===== src/rtl/bus_rr_arbiter_if.sv =====
// Shared-bus arbitration interface: per-device requests and data/control slices in,
// one-hot grant, muxed shared bus and ownership status out.
interface bus_rr_arbiter_if #(
  parameter int NUM_DEVICES = 8,
  parameter int D_WIDTH     = 32,
  parameter int C_WIDTH     = 8
);
  localparam int OW = (NUM_DEVICES > 1) ? $clog2(NUM_DEVICES) : 1;

  logic [NUM_DEVICES-1:0]         req;
  logic [NUM_DEVICES-1:0]         ack;
  logic [NUM_DEVICES*D_WIDTH-1:0] bus_in;
  logic [NUM_DEVICES*C_WIDTH-1:0] ctrl_in;
  logic [D_WIDTH-1:0]             bus_out;
  logic [C_WIDTH-1:0]             ctrl_out;
  logic [OW-1:0]                  owner;
  logic                           owner_valid;
  logic                           timeout_err;

  // Requesters drive requests and their bus slices; they observe the grant.
  modport master (
    output req, bus_in, ctrl_in,
    input  ack, bus_out, ctrl_out, owner, owner_valid, timeout_err
  );

  // The arbiter samples requests and drives grant and shared bus.
  modport slave (
    input  req, bus_in, ctrl_in,
    output ack, bus_out, ctrl_out, owner, owner_valid, timeout_err
  );
endinterface


===== src/rtl/bus_rr_arbiter.sv =====
// Round-robin shared-bus arbiter with a one-cycle TURN gap between grants.
// Define BUS_ARB_TIMEOUT_EN to bound each grant to HOLD_MAX cycles (timeout_err pulse on forced release).
module bus_rr_arbiter #(
  parameter int NUM_DEVICES = 8,
  parameter int D_WIDTH     = 32,
  parameter int C_WIDTH     = 8,
  parameter int HOLD_MAX    = 256
) (
  input logic             clk,
  input logic             reset,
  bus_rr_arbiter_if.slave arb
);
  localparam int OW = (NUM_DEVICES > 1) ? $clog2(NUM_DEVICES) : 1;

  if (NUM_DEVICES < 2 || HOLD_MAX < 1) begin : g_bad_params
    $error("bus_rr_arbiter: NUM_DEVICES must be >= 2 and HOLD_MAX >= 1");
  end

  typedef enum logic [1:0] {IDLE, GRANT, TURN} state_t;

  state_t                 state_reg, state_next;
  logic [OW-1:0]          owner_reg, owner_next;
  logic [OW-1:0]          last_reg, last_next;
  logic [NUM_DEVICES-1:0] ack_reg, ack_next;
  logic                   owner_valid_reg, owner_valid_next;

  logic [OW-1:0]          pick;
  logic [NUM_DEVICES-1:0] pick_onehot;
  logic                   any_req;
  logic                   hold_limit;

  logic [D_WIDTH-1:0]     data_slice [NUM_DEVICES];
  logic [C_WIDTH-1:0]     ctrl_slice [NUM_DEVICES];

  genvar gi;
  generate
    for (gi = 0; gi < NUM_DEVICES; gi++) begin : g_dev
      assign data_slice[gi]  = arb.bus_in[gi*D_WIDTH +: D_WIDTH];
      assign ctrl_slice[gi]  = arb.ctrl_in[gi*C_WIDTH +: C_WIDTH];
      assign pick_onehot[gi] = (pick == OW'(gi));
    end
  endgenerate

  assign any_req = |arb.req;

  // Walk downward so the last hit is the nearest requester above last_reg.
  always_comb begin
    pick = '0;
    for (int off = NUM_DEVICES; off >= 1; off--) begin
      if (arb.req[OW'((int'(last_reg) + off) % NUM_DEVICES)])
        pick = OW'((int'(last_reg) + off) % NUM_DEVICES);
    end
  end

`ifdef BUS_ARB_TIMEOUT_EN
  localparam int HW = (HOLD_MAX > 1) ? $clog2(HOLD_MAX) : 1;

  logic [HW-1:0] hold_cnt_reg, hold_cnt_next;
  logic          timeout_reg, timeout_next;

  always_ff @(posedge clk or posedge reset) begin
    if (reset) begin
      hold_cnt_reg <= '0;
      timeout_reg  <= 1'b0;
    end else begin
      hold_cnt_reg <= hold_cnt_next;
      timeout_reg  <= timeout_next;
    end
  end

  // Counts cycles spent in GRANT; cleared in any other state so a new grant starts at 0.
  always_comb begin
    hold_cnt_next = hold_cnt_reg + HW'(1);
    if (state_reg != GRANT)
      hold_cnt_next = '0;
  end

  assign hold_limit   = (state_reg == GRANT) && (hold_cnt_reg == HW'(HOLD_MAX - 1));
  // A requester dropping on the limit cycle is an ordinary release, not a timeout.
  assign timeout_next = hold_limit && arb.req[owner_reg];
  assign arb.timeout_err = timeout_reg;
`else
  assign hold_limit      = 1'b0;
  assign arb.timeout_err = 1'b0;
`endif

  always_ff @(posedge clk or posedge reset) begin
    if (reset) begin
      state_reg       <= IDLE;
      owner_reg       <= '0;
      last_reg        <= OW'(NUM_DEVICES - 1);
      ack_reg         <= '0;
      owner_valid_reg <= 1'b0;
    end else begin
      state_reg       <= state_next;
      owner_reg       <= owner_next;
      last_reg        <= last_next;
      ack_reg         <= ack_next;
      owner_valid_reg <= owner_valid_next;
    end
  end

  always_comb begin
    state_next       = state_reg;
    owner_next       = owner_reg;
    last_next        = last_reg;
    ack_next         = ack_reg;
    owner_valid_next = owner_valid_reg;
    unique case (state_reg)
      IDLE, TURN: begin
        if (any_req) begin
          state_next       = GRANT;
          owner_next       = pick;
          last_next        = pick;
          ack_next         = pick_onehot;
          owner_valid_next = 1'b1;
        end else begin
          state_next       = IDLE;
          ack_next         = '0;
          owner_valid_next = 1'b0;
        end
      end
      GRANT: begin
        // Only the owner's request matters while granted.
        if (!arb.req[owner_reg] || hold_limit) begin
          state_next       = TURN;
          ack_next         = '0;
          owner_valid_next = 1'b0;
        end
      end
      default: begin
        state_next       = IDLE;
        ack_next         = '0;
        owner_valid_next = 1'b0;
      end
    endcase
  end

  always_comb begin
    arb.bus_out  = '0;
    arb.ctrl_out = '0;
    if (owner_valid_reg) begin
      arb.bus_out  = data_slice[owner_reg];
      arb.ctrl_out = ctrl_slice[owner_reg];
    end
  end

  assign arb.ack         = ack_reg;
  assign arb.owner       = owner_reg;
  assign arb.owner_valid = owner_valid_reg;

endmodule


===== src/flat_wrapper.sv =====
// flat-port wrapper written by rule: the top's interface ports become plain ports
module bus_rr_arbiter_flat 
#(
  parameter int NUM_DEVICES = 8,
  parameter int D_WIDTH     = 32,
  parameter int C_WIDTH     = 8,
  parameter int HOLD_MAX    = 256
)
  (clk, reset, arb_req, arb_bus_in, arb_ctrl_in, arb_ack, arb_bus_out, arb_ctrl_out, arb_owner, arb_owner_valid, arb_timeout_err);
  bus_rr_arbiter_if #(.NUM_DEVICES(NUM_DEVICES), .D_WIDTH(D_WIDTH), .C_WIDTH(C_WIDTH)) arb_i ();
  input logic clk;
  input logic reset;
  input wire logic [$bits(arb_i.req)-1:0] arb_req;
  input wire logic [$bits(arb_i.bus_in)-1:0] arb_bus_in;
  input wire logic [$bits(arb_i.ctrl_in)-1:0] arb_ctrl_in;
  output wire logic [$bits(arb_i.ack)-1:0] arb_ack;
  output wire logic [$bits(arb_i.bus_out)-1:0] arb_bus_out;
  output wire logic [$bits(arb_i.ctrl_out)-1:0] arb_ctrl_out;
  output wire logic [$bits(arb_i.owner)-1:0] arb_owner;
  output wire logic [$bits(arb_i.owner_valid)-1:0] arb_owner_valid;
  output wire logic [$bits(arb_i.timeout_err)-1:0] arb_timeout_err;
  assign arb_i.req = arb_req;
  assign arb_i.bus_in = arb_bus_in;
  assign arb_i.ctrl_in = arb_ctrl_in;
  assign arb_ack = arb_i.ack;
  assign arb_bus_out = arb_i.bus_out;
  assign arb_ctrl_out = arb_i.ctrl_out;
  assign arb_owner = arb_i.owner;
  assign arb_owner_valid = arb_i.owner_valid;
  assign arb_timeout_err = arb_i.timeout_err;
  bus_rr_arbiter #(.NUM_DEVICES(NUM_DEVICES), .D_WIDTH(D_WIDTH), .C_WIDTH(C_WIDTH), .HOLD_MAX(HOLD_MAX)) u_core (.clk(clk), .reset(reset), .arb(arb_i));
endmodule

===== config.mk =====
export PLATFORM = ihp-sg13g2
export DESIGN_NAME = bus_rr_arbiter_flat
export DESIGN_NICKNAME = d
export VERILOG_FILES = /design/src/rtl/bus_rr_arbiter_if.sv /design/src/rtl/bus_rr_arbiter.sv /design/src/flat_wrapper.sv
export SDC_FILE = /design/constraint.sdc
export NUM_CORES = 1
export LEC_CHECK = 0
export ABC_AREA = 1
export BUFFER_PORTS_ARGS = -buffer_cell sg13g2_buf_4
export CORE_ASPECT_RATIO = 1.4
export CORE_UTILIZATION = 45
export DETAILED_ROUTE_END_ITERATION = 6
export PLACE_DENSITY = 0.85
export SETUP_SLACK_MARGIN = 0.4
export SYNTH_ARGS = -nofsm -noshare
export SYNTH_HDL_FRONTEND = slang
export SYNTH_SLANG_ARGS = --single-unit

===== constraint.sdc =====
create_clock -name clk -period 1.85 [get_ports clk]
set_clock_uncertainty 0.1 [all_clocks]
set_input_delay 0.185 -clock clk [delete_from_list [all_inputs] [get_ports clk]]
set_output_delay 0.185 -clock clk [all_outputs]
set_load 0.05 [all_outputs]

==> impl_metrics.yaml, run 1 <==
outcome:
  status: "aborted with a tool error"
  stop_stage: "5_1_grt"
  toolErrorMsg: "[ERROR DPL-0038] Utilization greater than 100%, impossible to legalize"
synthesis:
  syn_area_per_cell_um2: 9.66
  syn_nets: 1149
  synth-main-ff-cell: "dfrbpq_1"
  synth_cell_type_count: 26
  synth_area_mm2: 0.00791
  syn_inst: 819
  synth-seq-cells: 16
  synth_warnings: 1
  ys_seq_area_frac: 0.0991
floorplan:
  ios: 383
  placement_rows: 41
  start_util: 0.458
  die_w_um: 147
  die_h_um: 192
clocking:
  cts_root_buf: "buf_8"
  hold_buffers: 0
  clkSinkCount: 16
  htree_levels: 2
  clk_path_buf_depth: 2
  cts_buffers: 5
placed_design:
  placed_area_mm2: 0.0141
  io_buffers: 381
  place.gp.congestion: 0.584
  hpwl_mm: 32.9
timing:
  crit_endpoint: "u_core.arb.ack[4]$_DFFE_PP0P_/D"
  worst-ep-kind: "sequential cell input"
global_route:
  grt_max_degree: 9
==> kinds of logic after synthesis <==
group                  after synthesis  synth area share
AO/OA/AOI/OAI                      353             0.416
buffers and inverters              174             0.145
AND/OR/NAND/NOR                    231             0.239
flip-flops                          16            0.0991
XOR/XNOR                             4           0.00734
other                                1          0.000917
multiplexers                        40            0.0917
==> metrics by stage <==
stage / setup slack [ns] / instances
2_1_floorplan: 0.336 / 819
3_3_place_gp: 0.158 / 1248
3_5_place_dp: 0.0667 / 1248
4_1_cts: 0.189 / 1293
==> timing repair <==
action                     4_1_cts
setup buffers                   37
gates resized for setup        159
pin swaps                       46
setup endpoints to repair       54
==> cells in the mapped netlist (2+ instances only) <==
cell type  number  share of area
nor2_1         59          0.054
dfrbpq_1       16          0.099
nor2_2          6         0.0083
xnor2_1         3         0.0055
buf_4           2         0.0037
nand2_2        12          0.017
nand2b_1       45          0.052
buf_1          64          0.059
mux2_1         40          0.092
and3_1          3         0.0048
nand3_1        22          0.025
nand2_1        81          0.074
o21ai_1       170           0.19
nor4_1          2         0.0028
a21o_1          2         0.0032
inv_1         104          0.072
a21oi_1       138           0.16
a21oi_2         2         0.0037
a22oi_1        41          0.056
==> inputs of run 2 (changes only) <==
Settings changed: CORE_ASPECT_RATIO 1.4 to unset, CORE_UTILIZATION 45 to 40, PLACE_DENSITY 0.85 to unset, PLACE_DENSITY_LB_ADDON set to 0.15, SETUP_SLACK_MARGIN 0.4 to unset.
==> impl_metrics.yaml, run 2 <==
finish:
  fill_cells: 1030
  mostFrequentLayoutCell: "buf_4"
  final_layout_size_suffix_gt1_frac: 0.342
  largest_register_ffs: 8
  area_growth_pct: 76.5
  final_cell_mix: "buf_4 (382), o21ai_1 (170), a21oi_1 (138), buf_1 (110), inv_1 (100)"
  nNetsFinal: 1596
  antennaDiodeCount: 0
hold_path:
  min_path_type: "flop to flop"
  min_path_cells: 2
floorplan:
  core_area_mm2: 0.0191
  die_h_um: 176
  ios: 383
  placement_rows: 36
  start_util: 0.415
  die_area_mm2: 0.0309
  die_w_um: 176
  nWellTaps: 0
global_route:
  use_metal3: 0.229
  grt_first_pass_wirelength_mm: 49.0
  busiest_layer: "Metal2"
  use_metal4: 0.00586
  grt_pass1_vias: 6859
  grt.overflow.total: 0
  grt_use_metal2: 0.340
  grt_usage: 0.141
  grt_max_degree: 9
  antenna_found_initial: 0
timing:
  report.final.slew_viol_count: 0
  drv_fanout: 0
  period_minus_slack_ns: 1.76
  max_clock_freq_mhz: 569
  setup_viol: 0
  rsz0062_at_grt: "false"
  tns_ns: 0
  post-route-period-util: 0.950
  worst_slew_pin_slew_ns: 0.262
  hold_violations: 0
  setup_ws_ns: 0.0925
  max_slew_margin: 0.896
synthesis:
  syn_nets: 1149
  synth.most_common_cell: "o21ai_1"
  syn_inst: 819
  syn_area_per_cell_um2: 9.66
  yosysTopAreaCell: "o21ai_1"
  synth_area_leaders: "o21ai_1 (19%), a21oi_1 (16%), dfrbpq_1 (9.9%), mux2_1 (9.2%), nand2_1 (7.4%)"
  synth_common_cells: "o21ai_1 (170), a21oi_1 (138), inv_1 (104)"
  synth_area_mm2: 0.00791
  synth_warnings: 1
  ys_seq_area_frac: 0.0991
  synth-seq-cells: 16
  synth_cell_type_count: 26
  synth_top_cell_area_share: 0.195
  synth-main-ff-cell: "dfrbpq_1"
setup_path:
  cp_max_fo: 8
  endpoint_kind: "primary output"
  crit_type: "flop to primary output"
  max_stage_delay_ns: 0.24
  worstPathArrival_ns: 1.47
  worstPathCellList: "buf_1 -> buf_1 -> buf_1 -> mux2_1 -> a22oi_1 -> a21oi_1 -> buf_4"
  crit_path_frequent_cell: "buf_1"
  required_ns: 1.56
  r2r_setup_slack_ns: 0.16
  reg2regPathDepth: 15
  slowest_stage: "dfrbpq_1"
  cp-start-kind: "flop"
clocking:
  hold_buffers: 0
  clkSinkCount: 16
  clk_path_buf_depth: 2
  cts_root_buf: "buf_8"
  clk_latency_ns: 0.13
  cts_buffers: 5
  clkTransAtPathRegs_ns: 0.02
  htree_levels: 2
  cts_tree: "done"
outcome:
  status: "complete, no violations"
drt:
  wl_per_cell_um: 26.3
  vias: 7013
  routed_wl_mm: 33.3
  vias_per_cell: 5.55
  drcViolationCount: 0
  ant_nets: 0
  first_pass_iters: 4
  drtIter0Drc: 417
run:
  drv_cap: 0
placed_design:
  hpwl_mm: 30.3
  io_buffers: 381
  place.gp.congestion: 0.607
  dp_slack_ns: 0.0604
## run 2: cells by family after synthesis
family                 after synthesis  synth area share
buffers and inverters              174             0.145
flip-flops                          16            0.0991
AO/OA/AOI/OAI                      353             0.416
AND/OR/NAND/NOR                    231             0.239
XOR/XNOR                             4           0.00734
multiplexers                        40            0.0917
other                                1          0.000917
## run 2: worst paths after layout
check,startpoint,end
worst max-delay path,u_core.arb.owner[2],arb_bus_out[27]
min in group asynchronous,reset,u_core.arb.ack[5]
worst min-delay path,u_core.arb.ack[1],u_core.arb.ack[1]
worst max register to register,u_core.last_reg[1],u_core.arb.ack[2]
max in group asynchronous,reset,u_core.state_reg[1]
worst min register to register,u_core.arb.ack[1],u_core.arb.ack[1]
## run 2: final cells by class
class | instances | area (µm²) | share of cell area
multi-input cells | 628 | 5970 | 0.428
flip-flops and latches | 16 | 787 | 0.0564
tie cells | 1 | 7.26 | 0.000520
clock buffers | 5 | 118 | 0.00844
repair buffers | 509 | 6500 | 0.465
inverters | 105 | 584 | 0.0418
## run 2: per-stage QoR
stage,instance area [µm²],hold WS (ns),cells,utilization
2_1_floorplan,7910,0.190,819,-
3_3_place_gp,13800,0.186,1257,0.724
3_5_place_dp,13800,0.189,1257,0.724
4_1_cts,13900,0.197,1262,0.730
5_1_grt,14000,0.205,1264,0.732
6_report,14000,0.194,1264,0.732
## run 2: timing repair
action | CTS | global route
setup buffers | 0 | 2
setup endpoints to repair | 0 | 18
gates resized for setup | 0 | 10
## run 2: metal layers
metal | vias to the layer above | wire length [µm]
Metal5 | - | 0
Metal1 | 3670 | -
Metal3 | 222 | 15700
Metal2 | 3121 | 16100
Metal4 | 0 | 1550
## run 2: worst max-delay path: cells and delay by family, from the launching register on
family	cells	cell delay, ns
AO/OA/AOI/OAI	2	0.19
flip-flops	1	0.24
buffers and inverters	4	0.70
multiplexers	1	0.21
Power of run 2 is left out: the tool's default activity adds up to more than one toggle a clock period on the data nets, which glitch-free logic cannot reach.
==> inputs of run 3 (changes only) <==
Settings changed: GPL_ROUTABILITY_DRIVEN set to 0, PLACE_DENSITY set to 0.76, PLACE_DENSITY_LB_ADDON 0.15 to unset.
==> impl_metrics.yaml, run 3 (synthesis results as in run 2) <==
setup_path:
  worstPathArrival_ns: 1.49
  worstPathCellList: "buf_2 -> buf_1 -> buf_1 -> mux2_1 -> a22oi_1 -> a21oi_1 -> buf_4"
  r2r_setup_slack_ns: 0.10
  endpoint_kind: "primary output"
  required_ns: 1.56
  worstReg2RegStart: "u_core.last_reg[1]"
  r2r-end: "u_core.arb.ack[4]"
  cp-endpoint: "arb_ctrl_out[0]"
  cp_max_fo: 8
  slowest_stage: "dfrbpq_1"
  cp-start-kind: "flop"
  max_stage_delay_ns: 0.26
  crit_path_frequent_cell: "buf_1"
  setup.worst_path.start: "u_core.arb.owner[2]"
  reg2regPathDepth: 15
  crit_type: "flop to primary output"
outcome:
  status: "complete, no violations"
timing:
  tns_ns: 0
  setup_viol: 0
  hold_violations: 0
  worst_slew_pin_slew_ns: 0.245
  max_slew_margin: 0.902
  period_minus_slack_ns: 1.77
  report.final.slew_viol_count: 0
  drv_fanout: 0
  max_clock_freq_mhz: 564
  post-route-period-util: 0.958
clocking:
  hold_buffers: 0
  cts_root_buf: "buf_8"
  cts_buffers: 5
  htree_levels: 2
  clk_path_buf_depth: 2
  cts_tree: "done"
  clk_latency_ns: 0.13
  clkSinkCount: 16
  clkTransAtPathRegs_ns: 0.02
finish:
  area_growth_pct: 78.2
  antennaDiodeCount: 0
  final_layout_size_suffix_gt1_frac: 0.351
  mostFrequentLayoutCell: "buf_4"
  largest_register_ffs: 8
  nNetsFinal: 1593
  final_cell_mix: "buf_4 (382), o21ai_1 (170), a21oi_1 (138), inv_1 (102), buf_1 (94)"
global_route:
  grt_pass1_vias: 6907
  grt_first_pass_wirelength_mm: 52.4
  grt.overflow.total: 0
  antenna_found_initial: 0
  grt_max_degree: 9
  grt_usage: 0.153
drt:
  wl_metal2_mm: 17.0
  first_pass_iters: 4
  wl_metal4_mm: 1.15
  route.metal3.wl_mm: 18.4
  vias_per_cell: 5.65
  ant_nets: 0
  drtIter0Drc: 459
  wl_per_cell_um: 29.0
  drcViolationCount: 0
  routed_wl_mm: 36.6
  vias: 7124
run:
  drv_cap: 0
floorplan:
  die_w_um: 176
  nWellTaps: 0
  core_area_mm2: 0.0191
  ios: 383
  placement_rows: 36
  die_area_mm2: 0.0309
  start_util: 0.415
  die_h_um: 176
hold_path:
  min_path_type: "input pin to asynchronous set/reset pin"
placed_design:
  hpwl_mm: 33.5
  io_buffers: 381
run 3: changes by cell type in the layout (fill, tap and decap cells not counted):
cell	previous run	this run
dfrbpq_2	2	1
nand2_2	12	13
buf_2	17	21
buf_8	5	14
inv_1	100	102
dfrbpq_1	14	15
buf_1	110	94
nand2_1	81	80
inv_2	4	2
run 3: worst max-delay path: cells and delay by family, from the launching register on:
family          cells  cell delay, ns
compound gates      2            0.23
buf+inv             4            0.67
flops               1            0.26
mux                 1            0.20
run 3: metrics by stage:
| stage | std cells | setup WS, ns | utilization | hold slack, ns | area (µm²) |
|---|---|---|---|---|---|
| global placement | 1250 | 0.118 | 0.730 | 0.189 | 13900 |
| detailed placement | 1250 | 0.0520 | 0.730 | 0.187 | 13900 |
| finish | 1261 | 0.0783 | 0.739 | 0.183 | 14100 |
| floorplan | 819 | 0.0164 | - | 0.190 | 7910 |
| global route | 1261 | -0.0275 | 0.739 | 0.188 | 14100 |
| CTS | 1255 | 0.0298 | 0.736 | 0.178 | 14000 |
run 3: timing repair:
action,4_1_cts,5_1_grt
setup buffers,0,6
gates resized for setup,0,8
endpoints found under the setup margin,0,26
run 3: cell type report:
cell class	instances	area (µm²)
Clock buffer	5	118
Inverter	105	581
Sequential cell	16	786
Multi-Input combinational cell	628	5980
Tie cell	1	7.26
Timing Repair Buffer	506	6630
Fill cell	1015	4980
run 3: worst min-delay path by stage:
stage | depth (start not counted) | slack (ns) | endpoint | from
after detailed placement | 2 | 0.19 | u_core.arb.ack[3] | u_core.arb.ack[3]
final | 2 | 0.18 | u_core.state_reg[1] | reset
after floorplan | 2 | 0.19 | u_core.state_reg[1] | u_core.state_reg[1]
after global placement | 2 | 0.19 | u_core.arb.ack[3] | u_core.arb.ack[3]
after global routing | 2 | 0.19 | u_core.state_reg[1] | reset
after CTS | 2 | 0.18 | u_core.state_reg[1] | reset
run 3: per-layer routing:
layer / track usage / up-vias / part of all wire
Metal2: 0.343 / 3263 / 0.47
Metal4: 0.00279 / 0 / 0.031
Metal1: - / 3655 / -
Metal3: 0.271 / 206 / 0.50
Metal5: 0 / - / 0
Power of run 3 is left out for the same reason.
==> inputs of run 4 (changes only) <==
--- a/config.mk
+++ b/config.mk
@@ -9,6 +9,6 @@
 export BUFFER_PORTS_ARGS = -buffer_cell sg13g2_buf_4
-export CORE_UTILIZATION = 40
+export CORE_UTILIZATION = 45
 export DETAILED_ROUTE_END_ITERATION = 6
 export GPL_ROUTABILITY_DRIVEN = 0
-export PLACE_DENSITY = 0.76
+export PLACE_DENSITY = 0.94
 export SYNTH_ARGS = -nofsm -noshare
--- a/constraint.sdc
+++ b/constraint.sdc
@@ -4,2 +4,2 @@
 set_output_delay 0.185 -clock clk [all_outputs]
-set_load 0.05 [all_outputs]
+set_load 0.1 [all_outputs]
==> impl_metrics.yaml, run 4 (synthesis results as in run 2) <==
finish:
  antennaDiodeCount: 0
  largest_register_ffs: 8
  final_layout_size_suffix_gt1_frac: 0.397
  fill_cells: 636
  nNetsFinal: 1605
  final_cell_mix: "buf_4 (388), o21ai_1 (170), inv_1 (102), buf_1 (102), a21oi_1 (97)"
  mostFrequentLayoutCell: "buf_4"
  area_growth_pct: 82.3
placed_design:
  io_buffers: 381
  hpwl_mm: 33.7
timing:
  rsz0062_at_grt: "true"
  post-route-period-util: 1.01
  report.final.slew_viol_count: 0
  drv_fanout: 0
  setup_viol: 3
  tns_ns: -0.0424
  period_minus_slack_ns: 1.88
  max_clock_freq_mhz: 533
  setup_ws_ns: -0.0276
  worst_slew_pin_slew_ns: 0.237
  max_slew_margin: 0.906
  hold_violations: 0
outcome:
  violations: "setup timing"
  status: "finished, violations left"
hold_path:
  min_path_type: "input pin to asynchronous set/reset pin"
clocking:
  htree_levels: 2
  cts_buffers: 5
  hold_buffers: 0
  clk_latency_ns: 0.18
  clk_path_buf_depth: 2
  clkSinkCount: 16
  cts_tree: "done"
  clkTransAtPathRegs_ns: 0.04
  cts_root_buf: "buf_4"
setup_path:
  cp_max_fo: 5
  max_stage_delay_ns: 0.25
  crit_path_frequent_cell: "nand2_2"
  crit_type: "flop to flop"
  worstPathCellList: "buf_8 -> buf_2 -> nand2_2 -> nand3_1 -> nand3_1 -> o21ai_1 -> nand2b_1 -> nand2_1 -> nand2b_1 -> nand2_2 -> nand2_2 -> nand2_2 -> nand2_2 -> nor2_2 -> nand3_1 -> nand2_1"
  cp-start-kind: "flop"
  slowest_stage: "dfrbpq_2"
  endpoint_kind: "flop"
  required_ns: 1.81
  worstPathArrival_ns: 1.84
drt:
  vias: 7759
  wl_per_cell_um: 30.5
  drtIter0Drc: 694
  ant_nets: 0
  routed_wl_mm: 39.0
  drcViolationCount: 0
  vias_per_cell: 6.08
  first_pass_iters: 5
floorplan:
  die_w_um: 168
  die_area_mm2: 0.0281
  start_util: 0.466
  ios: 383
  core_area_mm2: 0.0170
  die_h_um: 168
  placement_rows: 34
  nWellTaps: 0
global_route:
  antenna_found_initial: 0
  grt_first_pass_wirelength_mm: 53.6
  grt_pass1_vias: 7099
  grt_usage: 0.172
  grt_max_degree: 9
  grt.overflow.total: 0
run:
  drv_cap: 0
-- run 4: worst max-delay path: cells and delay by family, from the launching register on --
kind / cells / cell delay (ns)
DFF: 1 / 0.25
buffers and inverters: 2 / 0.20
and+or+nand+nor: 13 / 1.06
AOI/OAI and AO/OA: 1 / 0.15
-- run 4: path summary, 6_finish.rpt --
| check | endpoint | cells after the start | slack, ns | start |
|---|---|---|---|---|
| worst max-delay path | u_core.arb.ack[7] | 16 | -0.03 | u_core.last_reg[0] |
| worst min-delay path | u_core.last_reg[1] | 2 | 0.21 | reset |
| worst max register to register | u_core.arb.ack[7] | 16 | -0.03 | u_core.last_reg[0] |
| worst min register to register | u_core.arb.ack[6] | 2 | 0.21 | u_core.arb.ack[6] |
| max in group asynchronous | u_core.arb.ack[3] | 3 | 1.13 | reset |
| min in group clk | u_core.arb.ack[6] | 2 | 0.21 | u_core.arb.ack[6] |
-- run 4: routing by layer --
| metal | vias to the layer above | global-route usage | wire length, µm |
|---|---|---|---|
| Metal5 | - | 0 | 26 |
| Metal4 | 4 | 0.0171 | 3830 |
| Metal3 | 526 | 0.258 | 16700 |
| Metal2 | 3543 | 0.436 | 18400 |
| Metal1 | 3686 | - | - |
-- run 4: area by class of cell --
| cell class | instances | area (µm²) | area share |
|---|---|---|---|
| repair buffers | 518 | 6710 | 0.465 |
| multi-input cells | 628 | 6240 | 0.433 |
| flip-flops and latches | 16 | 793 | 0.0550 |
| inverters | 105 | 584 | 0.0405 |
| clock buffers | 8 | 94.3 | 0.00654 |
| tie cells | 1 | 7.26 | 0.000503 |
-- run 4: stage by stage --
stage                util  setup WS [ns]  hold slack, ns  cells  instance area, µm²
finish              0.850        -0.0276           0.208   1276               14400
CTS                 0.835       0.000356           0.201   1262               14200
global placement    0.827          0.153           0.187   1251               14000
floorplan               -         0.0111           0.190    819                8140
detailed placement  0.827         0.0336           0.191   1251               14000
global route        0.850         -0.106           0.225   1276               14400
-- run 4: timing repair --
item                       CTS  global route
resized for setup            2            46
setup endpoints to repair    4            34
setup buffers                3            14
pin swaps                    2            15
Power of run 4 is left out for the same reason.
